File: config.mk
export PLATFORM = asap7
export DESIGN_NAME = sm_compare_window_flat
export DESIGN_NICKNAME = d
export VERILOG_FILES = /design/src/rtl/sm_compare_window_if.sv /design/src/rtl/sm_compare_window.sv /design/src/flat_wrapper.sv
export SDC_FILE = /design/constraint.sdc
export NUM_CORES = 1
export LEC_CHECK = 0
export BUFFER_PORTS_ARGS = -buffer_cell BUFx2_ASAP7_75t_R
export CAP_MARGIN = 20
export CORE_MARGIN = 1
export CORE_UTILIZATION = 50
export CORNER = TC
export CTS_CLUSTER_DIAMETER = 30
export DETAILED_ROUTE_END_ITERATION = 12
export PLACE_DENSITY = 0.75
export SETUP_SLACK_MARGIN = 40.0
export SYNTH_ARGS = -nofsm -noshare
export SYNTH_HDL_FRONTEND = slang
export SYNTH_SLANG_ARGS = --single-unit
File: constraint.sdc
# times in ps, capacitances in fF
create_clock -name i_clk -period 380 [get_ports i_clk]
set_input_delay 114 -clock i_clk [delete_from_list [all_inputs] [get_ports i_clk]]
set_output_delay 114 -clock i_clk [all_outputs]
set_load 1 [all_outputs]
File: src/rtl/sm_compare_window_if.sv
// rtl/sm_compare_window_if.sv - sample/compare handshake and window result bundle
interface sm_compare_window_if #(
  parameter int N   = 8,
  parameter int WIN = 4
);
  logic                       i_valid;
  logic [N-1:0]               i_a;
  logic [N-1:0]               i_b;
  logic [2:0]                 i_mode;
  logic                       i_win_ack;
  logic                       o_ready;
  logic                       o_valid;
  logic                       o_out;
  logic                       o_err;
  logic                       o_win_valid;
  logic [N-1:0]               o_win_max;
  logic [N-1:0]               o_win_min;
  logic [$clog2(WIN+1)-1:0]   o_win_cnt;

  modport master (
    output i_valid, i_a, i_b, i_mode, i_win_ack,
    input  o_ready, o_valid, o_out, o_err, o_win_valid, o_win_max, o_win_min, o_win_cnt
  );

  modport slave (
    input  i_valid, i_a, i_b, i_mode, i_win_ack,
    output o_ready, o_valid, o_out, o_err, o_win_valid, o_win_max, o_win_min, o_win_cnt
  );
endinterface

File: src/rtl/sm_compare_window.sv
// rtl/sm_compare_window.sv - sign-magnitude comparator with windowed max/min/count
module sm_compare_window #(
  parameter int N   = 8,
  parameter int WIN = 4
) (
  input  logic                 i_clk,
  input  logic                 i_rst,
  sm_compare_window_if.slave   bus
);
  localparam int CW = $clog2(WIN + 1);

  typedef enum logic {FILL, HOLD} state_t;

  state_t          state;
  logic [CW-1:0]   smp_cnt;
  logic [N-1:0]    run_max;
  logic [N-1:0]    run_min;
  logic [CW-1:0]   run_cnt;
  logic            valid_q;
  logic            out_q;
  logic            err_q;
  logic            win_valid_q;
  logic [N-1:0]    win_max_q;
  logic [N-1:0]    win_min_q;
  logic [CW-1:0]   win_cnt_q;

  // True when x > y in signed order; the two zeros are equal.
  function automatic logic sm_gt(input logic [N-1:0] x, input logic [N-1:0] y);
    logic zx, zy;
    zx = (x[N-2:0] == '0);
    zy = (y[N-2:0] == '0);
    if (zx && zy)            return 1'b0;
    else if (x[N-1] != y[N-1]) return ~x[N-1];
    else if (x[N-1])         return x[N-2:0] < y[N-2:0];
    else                     return x[N-2:0] > y[N-2:0];
  endfunction

  function automatic logic sm_eq(input logic [N-1:0] x, input logic [N-1:0] y);
    return ((x[N-2:0] == '0) && (y[N-2:0] == '0)) || (x == y);
  endfunction

  // -0 is folded to all-zeros so extrema report a single zero encoding.
  function automatic logic [N-1:0] canon(input logic [N-1:0] x);
    return (x[N-2:0] == '0) ? '0 : x;
  endfunction

  logic           ready;
  logic           accept;
  logic           gt;
  logic           eq;
  logic           rel;
  logic           err;
  logic           res;
  logic           first;
  logic [N-1:0]   a_c;
  logic [N-1:0]   nxt_max;
  logic [N-1:0]   nxt_min;
  logic [CW-1:0]  nxt_cnt;

  assign ready  = (state == FILL) && i_rst;
  assign accept = bus.i_valid && ready;

  // Relation result, tracker next values for the current input sample.
  always_comb begin
    gt  = sm_gt(bus.i_a, bus.i_b);
    eq  = sm_eq(bus.i_a, bus.i_b);
    err = bus.i_mode[2] && bus.i_mode[1];
    rel = 1'b0;
    case (bus.i_mode)
      3'b000:  rel = gt | eq;
      3'b001:  rel = gt;
      3'b010:  rel = eq;
      3'b011:  rel = ~eq;
      3'b100:  rel = ~gt;
      3'b101:  rel = ~(gt | eq);
      default: rel = 1'b0;
    endcase
    res     = rel && !err;
    first   = (smp_cnt == '0);
    a_c     = canon(bus.i_a);
    nxt_max = (first || sm_gt(bus.i_a, run_max)) ? a_c : run_max;
    nxt_min = (first || sm_gt(run_min, bus.i_a)) ? a_c : run_min;
    nxt_cnt = (first ? '0 : run_cnt) + CW'(res);
  end

  // FILL/HOLD window sequencing with registered per-sample and window outputs.
  always_ff @(posedge i_clk or negedge i_rst) begin
    if (!i_rst) begin
      state       <= FILL;
      smp_cnt     <= '0;
      run_max     <= '0;
      run_min     <= '0;
      run_cnt     <= '0;
      valid_q     <= 1'b0;
      out_q       <= 1'b0;
      err_q       <= 1'b0;
      win_valid_q <= 1'b0;
      win_max_q   <= '0;
      win_min_q   <= '0;
      win_cnt_q   <= '0;
    end else begin
      valid_q <= accept;
      if (accept) begin
        out_q <= res;
        err_q <= err;
      end
      case (state)
        FILL: begin
          if (accept) begin
            if (smp_cnt == CW'(WIN - 1)) begin
              win_max_q   <= nxt_max;
              win_min_q   <= nxt_min;
              win_cnt_q   <= nxt_cnt;
              win_valid_q <= 1'b1;
              smp_cnt     <= '0;
              state       <= HOLD;
            end else begin
              smp_cnt <= smp_cnt + 1'b1;
            end
            run_max <= nxt_max;
            run_min <= nxt_min;
            run_cnt <= nxt_cnt;
          end
        end
        HOLD: begin
          if (bus.i_win_ack) begin
            win_valid_q <= 1'b0;
            state       <= FILL;
          end
        end
        default: state <= FILL;
      endcase
    end
  end

  assign bus.o_ready     = ready;
  assign bus.o_valid     = valid_q;
  assign bus.o_out       = out_q;
  assign bus.o_err       = err_q;
  assign bus.o_win_valid = win_valid_q;
  assign bus.o_win_max   = win_max_q;
  assign bus.o_win_min   = win_min_q;
  assign bus.o_win_cnt   = win_cnt_q;
endmodule

File: src/flat_wrapper.sv
// flat-port wrapper written by rule: the top's interface ports become plain ports
module sm_compare_window_flat 
#(
  parameter int N   = 8,
  parameter int WIN = 4
)
  (i_clk, i_rst, bus_i_valid, bus_i_a, bus_i_b, bus_i_mode, bus_i_win_ack, bus_o_ready, bus_o_valid, bus_o_out, bus_o_err, bus_o_win_valid, bus_o_win_max, bus_o_win_min, bus_o_win_cnt);
  sm_compare_window_if #(.N(N), .WIN(WIN)) bus_i ();
  input  logic i_clk;
  input  logic i_rst;
  input wire logic [$bits(bus_i.i_valid)-1:0] bus_i_valid;
  input wire logic [$bits(bus_i.i_a)-1:0] bus_i_a;
  input wire logic [$bits(bus_i.i_b)-1:0] bus_i_b;
  input wire logic [$bits(bus_i.i_mode)-1:0] bus_i_mode;
  input wire logic [$bits(bus_i.i_win_ack)-1:0] bus_i_win_ack;
  output wire logic [$bits(bus_i.o_ready)-1:0] bus_o_ready;
  output wire logic [$bits(bus_i.o_valid)-1:0] bus_o_valid;
  output wire logic [$bits(bus_i.o_out)-1:0] bus_o_out;
  output wire logic [$bits(bus_i.o_err)-1:0] bus_o_err;
  output wire logic [$bits(bus_i.o_win_valid)-1:0] bus_o_win_valid;
  output wire logic [$bits(bus_i.o_win_max)-1:0] bus_o_win_max;
  output wire logic [$bits(bus_i.o_win_min)-1:0] bus_o_win_min;
  output wire logic [$bits(bus_i.o_win_cnt)-1:0] bus_o_win_cnt;
  assign bus_i.i_valid = bus_i_valid;
  assign bus_i.i_a = bus_i_a;
  assign bus_i.i_b = bus_i_b;
  assign bus_i.i_mode = bus_i_mode;
  assign bus_i.i_win_ack = bus_i_win_ack;
  assign bus_o_ready = bus_i.o_ready;
  assign bus_o_valid = bus_i.o_valid;
  assign bus_o_out = bus_i.o_out;
  assign bus_o_err = bus_i.o_err;
  assign bus_o_win_valid = bus_i.o_win_valid;
  assign bus_o_win_max = bus_i.o_win_max;
  assign bus_o_win_min = bus_i.o_win_min;
  assign bus_o_win_cnt = bus_i.o_win_cnt;
  sm_compare_window #(.N(N), .WIN(WIN)) u_core (.i_clk(i_clk), .i_rst(i_rst), .bus(bus_i));
endmodule
==> results.json, run 1 <==
{
  "hold_path.class": "reg -> reg",
  "grt_pass1_vias": 3335,
  "async_reset_ff_frac": 1.000,
  "wl_m4_um": 105,
  "overflow": 0,
  "yosys_warnings": 1,
  "ir_drop_uv": 3713,
  "min_period_over_period": 0.8943,
  "setup_viol": 0,
  "holdBufCountCts": 0,
  "clock_skew_ps": 6.641,
  "timing.rr.start": "u_core.run_min[2]",
  "drive_above_1_share": 0.3897,
  "die_w_um": 11.58,
  "reg2regPathDepth": 9,
  "clk_pin_slew_worst_paths_ps": 43,
  "hold_violations": 0,
  "numClockSinks": 46,
  "ys_seq_elements": 46,
  "internal-power_mw": 0.4764,
  "routedLengthm2_um": 341,
  "synth_area_um2": 45.91,
  "ant_nets": 0,
  "fp.dieArea_um2": 134.1,
  "utilization": 0.6380,
  "pwr-share-seq": 0.374,
  "cts_tree": "built",
  "post_drt_wl_per_cell_um": 1.752,
  "slew_headroom": 0.5701,
  "pre_cts_ws_ps": -29.17,
  "wirelength_um": 941,
  "synth.distinct_cells": 43,
  "synth_top_area_cell": "DFFASRHQNx1",
  "grt_max_degree": 47,
  "holdPathStages": 1,
  "worstMarginPinSlew_ps": 137.6,
  "crit_type": "in -> reg",
  "io-pin-count": 47,
  "powerDensity_nw_per_um2": 13890,
  "min_period_ps": 339.9,
  "fillers": 532,
  "seq_area_frac_synth": 0.3798,
  "leakage_nw": 40.52,
  "run_status": "finished, final reports clean",
  "clock_path_buffers": 2,
  "insertion_delay_ps": 58,
  "layout.area.seq_um2": 17.44,
  "drc": 0,
  "vias_per_cell": 6.577,
  "htree_levels": 2,
  "power_mw": 0.7957,
  "final_max_slew_viol_count": 0,
  "maxCapViolCount": 0,
  "switching_power_mw": 0.3193,
  "grt_use_total": 0.08888,
  "max_freq_mhz": 2942,
  "fp.dieH_um": 11.58,
  "port_buffers": 46,
  "yosysMostFrequentCell": "DFFASRHQNx1",
  "stdcell_area_um2": 57.30,
  "gp_congestion": 0.5393,
  "area_delta_synth_final_pct": 24.80,
  "route.vias.total": 3532,
  "start_util": 0.5112,
  "setup_tns_ps": 0,
  "grt_pass1_wl_um": 1576,
  "instances_no_fill": 537,
  "antenna_cells": 0,
  "hpwlAfterDp_um": 741.2,
  "syn_avg_cell_area_um2": 0.1362,
  "startpoint": "bus_i_a[1]",
  "nets": 489,
  "whs_ps": 54.76,
  "dominantRegCellSynth": "DFFASRHQNx1",
  "first_pass_iters": 3,
  "rows": 35,
  "multi_input_area_um2": 24.71,
  "post-place-cells": 523,
  "drt_iter0_drc": 108,
  "p_sw_frac": 0.4012,
  "startpoint_type": "primary input",
  "cts_made_buffers": 5,
  "synthTopCellsByArea": "DFFASRHQNx1, AO21x1, OA21x2, INVx1, NOR2x1",
  "holdCritStartpoint": "u_core.bus.o_win_max[0]",
  "grt_setup_unrepaired": "yes",
  "clockPowerShare": 0.083,
  "worstPathArrival_ps": 379,
  "worstPathMaxFanout": 11,
  "worstPathRequired_ps": 419,
  "combPwrFrac": 0.543,
  "dr_wl_m3_um": 468,
  "critPathCaptureType": "flip-flop",
  "netlist_instances": 337,
  "setup_ws_ps": 40.15,
  "top_layer_used": "M5",
  "synth_top_area_share": 0.3798,
  "cts_root_buf": "BUFx2",
  "place_area_um2": 55.81,
  "core_um2": 89.81,
  "synthTopCellsByCount": "DFFASRHQNx1, INVx1, AO21x1"
}
-- state kept, by name (all words and copies together), names as in the netlist --
name	count
u_core.run_cnt	3
u_core.run_max	8
u_core.bus.o_out	1
u_core.bus.o_win_max	8
u_core.bus.o_err	1
u_core.bus.o_win_min	8
u_core.bus.o_win_cnt	3
u_core.smp_cnt	3
u_core.bus.o_win_valid	1
u_core.state	1
u_core.bus.o_valid	1
u_core.run_min	8
-- cell usage in the layout (no fill, tap or decap), types with 4 or more instances in the layout --
| cell type | n |
|---|---|
| OAI21x1 | 13 |
| AND3x1 | 12 |
| AND4x1 | 6 |
| OR2x2 | 6 |
| DFFASRHQNx1 | 46 |
| AO21x1 | 35 |
| NOR2x1 | 19 |
| AND2x2 | 8 |
| NAND2x2 | 4 |
| INVx1 | 45 |
| XNOR2x2 | 9 |
| AO22x1 | 4 |
| BUFx3 | 51 |
| NAND2x1 | 14 |
| AOI21x1 | 9 |
| BUFx6f | 6 |
| OA21x2 | 24 |
| TIEHIx1 | 46 |
| BUFx2 | 45 |
| AO22x2 | 4 |
| AOI22x1 | 9 |
| OR3x1 | 9 |
| OA22x2 | 4 |
| OAI22x1 | 4 |
| OR4x1 | 5 |
-- kinds of logic (layout without fill, tap and decap cells) --
family	Yosys count	count (layout)	share of synthesized area
adders and majority gates	1	1	0.002858
other	1	46	0.0009527
DFF	46	46	0.3798
and+or+nand+nor	90	90	0.1864
xor gates and xnor gates	9	9	0.03144
buffers and inverters	67	152	0.08574
AOI/OAI and AO/OA	123	123	0.3128
-- worst paths after layout --
kind | endpoint | slack, ps
max in group asynchronous | u_core.run_max[2] | 252
worst min-delay path | u_core.bus.o_win_max[0] | 55
worst min register to register | u_core.bus.o_win_max[0] | 55
worst max-delay path | u_core.bus.o_win_cnt[1] | 40
min in group asynchronous | u_core.bus.o_win_min[7] | 91
worst max register to register | u_core.bus.o_win_min[1] | 42
-- critical path: stages --
cell and delay, ps:
BUFx4f 21, XNOR2x2 31, AND4x1 35, AND4x1 40, OA21x2 29, OR3x1 17
OA31x2 39, AO21x1 26, AO221x1 25
-- layer usage --
metal | up-vias | track usage
M1 | 1377 | -
M2 | 1906 | 0.2089
M3 | 217 | 0.1800
M4 | 32 | 0.02348
M5 | 0 | 0.02186
M6 | 0 | 0
M7 | - | 0
-- power groups by stage --
stage / Sequential [mW] / Combinational (mW) / Clock, mW
2_1_floorplan: 0.294 / 0.350 / 0
3_3_place_gp: 0.303 / 0.411 / 0
3_5_place_dp: 0.304 / 0.418 / 0
4_1_cts: 0.298 / 0.423 / 0.0665
5_1_grt: 0.303 / 0.455 / 0.0717
6_report: 0.297 / 0.432 / 0.0661
-- cell type report --
class	count	area share
Timing Repair Buffer	99	0.1489
Tie cell	46	0.03511
Inverter	45	0.03435
Tap cell	70	0.03562
Clock inverter	2	0.002799
Clock buffer	6	0.007634
Multi-Input combinational cell	223	0.4313
Sequential cell	46	0.3043
-- repair_timing --
item                                    in CTS  in global routing
cloned                                       1                  0
setup buffers                                0                  5
resized for setup                           13                  3
pin swaps                                   15                 12
endpoints found under the setup margin       7                 13
(Power assumes the default switching activity.)
==> inputs of run 2 (changes only) <==
Settings changed: CELL_PAD_IN_SITES_DETAIL_PLACEMENT set to 0, CELL_PAD_IN_SITES_GLOBAL_PLACEMENT set to 1, CORE_UTILIZATION 50 to 42, PLACE_DENSITY 0.75 to unset, PLACE_DENSITY_LB_ADDON set to 0.1.
==> run 2 against run 1 <==
  * Routed wire length up 2.2%
  * Via count shrank 0.20%
  * Maximum frequency rose by 0.53%
  * Register-to-register slack improved by 9 ps
  * Cell count up 1.7%
  * First-iteration DRC count is 70% lower
  * Critical path depth did not move
  * Core utilization shrank 9.9 points
  * Die area increased by 16%
  * Final area rose by 0.59%
  * Non-clock buffer count increased by 3
  * Global-route usage shrank 0.99 points
  * Critical path type unchanged
==> results.json, run 2 (synthesized netlist as in run 1, its figures left out) <==
{
  "cp_slowest_stage_delay_ps": 45,
  "critPathCaptureType": "flip-flop",
  "grt_pass1_vias": 3195,
  "utilization": 0.5390,
  "min_period_over_period": 0.8896,
  "reg2regPathDepth": 9,
  "layout_common_cells": "BUFx3, BUFx2, DFFASRHQNx1, TIEHIx1, INVx1",
  "nets": 492,
  "core_um2": 106.9,
  "die_w_um": 12.46,
  "cts_made_buffers": 5,
  "power_mw": 0.8112,
  "cts_root_buf": "BUFx2",
  "path_depth": 9,
  "gp_congestion": 0.5766,
  "path_cells": "BUFx4f -> OR4x1 -> OR4x2 -> NOR2x2 -> OA21x2 -> OR3x1 -> OA31x2 -> AO21x1 -> AO221x1",
  "overflow": 0,
  "setup_ws_ps": 41.95,
  "instances_no_fill": 546,
  "grt_setup_unrepaired": "yes",
  "first_pass_iters": 4,
  "grt_use_total": 0.07898,
  "max_freq_mhz": 2958,
  "antenna_cells": 0,
  "pre_cts_ws_ps": -29.16,
  "hpwlAfterDp_um": 756.9,
  "grt_max_degree": 47,
  "vias_per_cell": 6.456,
  "slew_headroom": 0.5201,
  "ant_nets": 0,
  "start_util": 0.4294,
  "clk_pin_slew_worst_paths_ps": 43,
  "clock_skew_ps": 6.258,
  "layout.area.seq_um2": 17.44,
  "worstMarginPinSlew_ps": 153.6,
  "crit_buf_inv": 1,
  "route.vias.total": 3525,
  "drive_above_1_share": 0.3957,
  "htree_levels": 2,
  "numClockSinks": 46,
  "grt_pass1_wl_um": 1557,
  "startpoint": "bus_i_b[5]",
  "post_drt_wl_per_cell_um": 1.762,
  "drc": 0,
  "insertion_delay_ps": 57,
  "final_common_cell": "BUFx3",
  "holdBufCountCts": 0,
  "rows": 38,
  "crit_type": "in -> reg",
  "whs_ps": 54.74,
  "powerDensity_nw_per_um2": 14070,
  "leakage_nw": 40.49,
  "fp.dieArea_um2": 155.1,
  "worstPathArrival_ps": 378,
  "wirelength_um": 962,
  "final_max_slew_viol_count": 0,
  "drt_iter0_drc": 32,
  "timing.rr.start": "u_core.run_min[1]",
  "critical-path-top-delay-family": "simple AND/OR/NAND/NOR gates",
  "worstPathRequired_ps": 420,
  "multi_input_area_um2": 24.77,
  "hold_path.class": "reg -> reg",
  "maxCapViolCount": 0,
  "startpoint_type": "primary input",
  "ir_drop_uv": 5546,
  "port_buffers": 46,
  "cts_tree": "built",
  "run_status": "finished, final reports clean",
  "worstPathMaxFanout": 7,
  "fillers": 614,
  "post-place-cells": 533,
  "r2r-end": "u_core.bus.o_win_min[4]",
  "crit_path_end": "u_core.run_cnt[1]",
  "hold_violations": 0,
  "min_period_ps": 338.0,
  "area_delta_synth_final_pct": 25.53,
  "fp.dieH_um": 12.46,
  "clock_path_buffers": 2,
  "setup_viol": 0,
  "reg2reg_slack_ps": 52,
  "io-pin-count": 47,
  "cp_slowest_cell": "OR4x2"
}
[run 2: changes by cell type in the layout (fill, tap and decap cells not counted), sizes merged]
cell  previous run  this run
BUF            105       108
[run 2: metal layers]
layer,routed length [µm],up-vias,track usage
M3,434,174,0.1419
M1,-,1383,-
M4,87,24,0.02553
M2,416,1944,0.2018
M5,24,0,0.02014
M7,0,-,0
M6,0,0,0
[run 2: final cells by class]
class                   instances  area share
repair buffers                102      0.1498
clock inverters                 2    0.002783
tie cells                      46     0.03491
flip-flops and latches         46      0.3026
multi-input cells             223      0.4298
clock buffers                   6    0.007589
well taps                      76     0.03845
inverters                      45     0.03415
[run 2: repair_timing]
item                                    in CTS  in global routing
setup buffers                                0                  4
cloned                                       0                  1
pin swaps                                   10                  7
resized for setup                            6                  7
endpoints found under the setup margin       4                 12
[run 2: power breakdown]
group          total (mW)  switching (mW)  internal [mW]  leakage, nW
combinational       0.453           0.220          0.233         31.6
clock              0.0665          0.0480         0.0185        0.588
sequential          0.291          0.0545          0.237         8.35
[run 2: metrics by stage]
step	area, µm²	TNS, ps
CTS	57.02	0
detailed placement	56.28	-434.4
finish	57.63	0
global placement	56.28	-364.8
floorplan	48.89	-19.11
global route	57.63	0
[run 2: worst min-delay path by stage]
stage,slack (ps),startpoint,cells after the start,to
2_1_floorplan,55,u_core.bus.o_win_max[1],1,u_core.bus.o_win_max[1]
4_1_cts,55,u_core.bus.o_win_max[4],1,u_core.bus.o_win_max[4]
5_1_grt,54,bus_i_win_ack,2,u_core.state
3_3_place_gp,57,u_core.bus.o_win_max[7],1,u_core.bus.o_win_max[7]
6_report,55,u_core.bus.o_win_max[7],1,u_core.bus.o_win_max[7]
3_5_place_dp,57,u_core.bus.o_win_max[6],1,u_core.bus.o_win_max[6]
[run 2: worst register-to-register path: stages (launching register included)]
cell and delay, ps:
DFFASRHQNx1 77, AO22x2 35, AO21x1 21, AO222x2 43, AOI221x1 18, AO211x2 33
BUFx6f 23, BUFx3 21, AO21x1 20, OA21x2 21
==> inputs of run 3 (changes only) <==
==> constraint.sdc (replaced) <==
# times in ps, capacitances in fF
create_clock -name i_clk -period 380 [get_ports i_clk]
set_input_delay 38 -clock i_clk [delete_from_list [all_inputs] [get_ports i_clk]]
set_output_delay 38 -clock i_clk [all_outputs]
set_load 1 [all_outputs]
==> run 3 against run 2 <==
  * First-iteration DRC count increased by 140%
  * Critical path depth unchanged
  * Die area is the same
  * Routed wire length fell by 1.7%
  * Sequential cell count did not move
  * Sequential share of layout area rose by 1.6 points
  * Power shrank 1.6%
  * Clock power rose by 26%
  * Sequential power increased by 1%
  * Hold slack worse by 47 ps
  * Critical endpoint is now u_core.bus.o_win_min[4]
  * Largest power group unchanged
==> results.json, run 3 (synthesized netlist as in run 1, its figures left out) <==
{
  "grt_setup_unrepaired": "yes",
  "ant_nets": 0,
  "cts_made_buffers": 5,
  "worstPathRequired_ps": 423,
  "clk_pin_slew_worst_paths_ps": 42,
  "worstPathMaxFanout": 7,
  "run_status": "finished, final reports clean",
  "min_period_over_period": 0.8725,
  "combPwrFrac": 0.525,
  "start_util": 0.4294,
  "drc": 0,
  "setup_viol": 0,
  "max_freq_mhz": 3016,
  "startpoint_type": "flip-flop",
  "crit_type": "reg -> reg",
  "post_drt_wl_per_cell_um": 1.837,
  "hold_violations": 0,
  "layout_common_cells": "BUFx2, DFFASRHQNx1, TIEHIx1, INVx1, AO21x1",
  "cts_root_buf": "BUFx2",
  "crit_buf_inv": 1,
  "grt_pass1_vias": 3167,
  "htree_levels": 2,
  "clockPowerShare": 0.105,
  "cp_slowest_stage_delay_ps": 80,
  "final_common_cell": "BUFx2",
  "insertion_delay_ps": 57,
  "die_w_um": 12.46,
  "drive_above_1_share": 0.3485,
  "min_period_ps": 331.6,
  "core_um2": 106.9,
  "numClockSinks": 46,
  "fp.dieH_um": 12.46,
  "cp_slowest_cell": "DFFASRHQNx1",
  "wirelength_um": 946,
  "ir_drop_uv": 5371,
  "leakage_nw": 36.84,
  "nets": 461,
  "gp_congestion": 0.5575,
  "powerDensity_nw_per_um2": 14570,
  "hpwlAfterDp_um": 708,
  "clock_path_buffers": 2,
  "worstPathArrival_ps": 374,
  "overflow": 0,
  "area_delta_synth_final_pct": 19.34,
  "antenna_cells": 0,
  "grt_use_total": 0.07833,
  "switching_power_mw": 0.3126,
  "internal-power_mw": 0.4856,
  "vias_per_cell": 6.647,
  "p_sw_frac": 0.3916,
  "grt_pass1_wl_um": 1548,
  "critPathCaptureType": "flip-flop",
  "first_pass_iters": 4,
  "setup_tns_ps": 0,
  "hold_path.class": "in -> reg",
  "port_buffers": 46,
  "critical-path-top-delay-family": "compound AO/OA/AOI/OAI gates",
  "cts_tree": "built",
  "slew_headroom": 0.5634,
  "route.vias.total": 3423,
  "maxCapViolCount": 0,
  "whs_ps": 8.023,
  "path_cells": "AO22x2 -> AO21x1 -> AO222x2 -> AO22x2 -> AO211x2 -> BUFx6f -> OAI21x1 -> AO21x1 -> OA21x2",
  "rows": 38,
  "clock_skew_ps": 5.382,
  "drt_iter0_drc": 78,
  "grt_max_degree": 47,
  "pwr-share-seq": 0.370,
  "io-pin-count": 47,
  "fp.dieArea_um2": 155.1,
  "final_max_slew_viol_count": 0,
  "worstMarginPinSlew_ps": 139.7
}
## run 3: cell types whose count changed in the layout (fill, tap and decap cells not counted)
cell,before,now
AO21x2,3,4
INVx4,1,0
BUFx10,0,2
BUFx6f,4,3
NOR2x2,2,1
NAND2x2,4,2
AND2x6,0,1
NOR2x1,18,19
AND2x4,1,0
AO21x1,35,34
BUFx4f,2,0
BUFx3,56,19
BUFx2,46,54
NAND2x1,14,16
## run 3: through the flow
stage	area, µm²	power (mW)	std cells	worst slack (ps)	utilization
final	54.79	0.7982	515	48.43	0.5124
after global routing	54.79	0.8342	515	37.81	0.5124
after CTS	54.65	0.7989	514	44.57	0.5110
after detailed placement	53.13	0.7013	499	31.78	0.4969
after global placement	53.13	0.6979	499	34.85	0.4969
after floorplan	47.95	0.6174	382	39.58	-
## run 3: cell type report
class,count,area [µm²]
Timing Repair Buffer,71,5.672
Multi-Input combinational cell,223,24.64
Tap cell,76,2.216
Fill cell,600,52.14
Clock buffer,7,0.7727
Inverter,45,1.968
Tie cell,46,2.012
Sequential cell,46,17.44
Clock inverter,1,0.07290
## run 3: worst reg2reg max path: stages, from the launching register on
cell and delay [ps]:
DFFASRHQNx1 80, AO22x2 35, AO21x1 22, AO222x2 43
AO22x2 28, AO211x2 31, BUFx6f 24, OAI21x1 12
AO21x1 21, OA21x2 22
## run 3: final timing paths
kind	from	endpoint	slack, ps	depth (start not counted)
min in group asynchronous	i_rst	u_core.bus.o_err	18	2
hold / removal	bus_i_a[6]	u_core.run_min[6]	8	2
hold reg to reg	u_core.bus.o_win_max[2]	u_core.bus.o_win_max[2]	55	1
setup reg to reg	u_core.run_min[2]	u_core.bus.o_win_min[4]	48	9
max in group asynchronous	i_rst	u_core.bus.o_win_min[0]	326	2
setup / recovery	u_core.run_min[2]	u_core.bus.o_win_min[4]	48	9
## run 3: repair_timing
item	4_1_cts	5_1_grt
setup buffers	5	0
setup endpoints to repair	9	12
resized for setup	1	2
hold endpoints to repair	1	0
cloned	0	1
hold buffers	2	0
pin swaps	0	3
## run 3: power groups by stage
| stage | Clock, mW | Combinational, mW | Sequential [mW] |
|---|---|---|---|
| floorplan | 0 | 0.323 | 0.294 |
| global placement | 0 | 0.396 | 0.302 |
| detailed placement | 0 | 0.399 | 0.303 |
| CTS | 0.0859 | 0.417 | 0.296 |
| global route | 0.0902 | 0.442 | 0.302 |
| finish | 0.0839 | 0.419 | 0.295 |
## run 3: per-layer routing
layer | GRT usage | wire (µm)
M3 | 0.1409 | 419
M5 | 0.02041 | 23
M6 | 0 | 0
M7 | 0 | 0
M4 | 0.02316 | 102
M2 | 0.2019 | 401
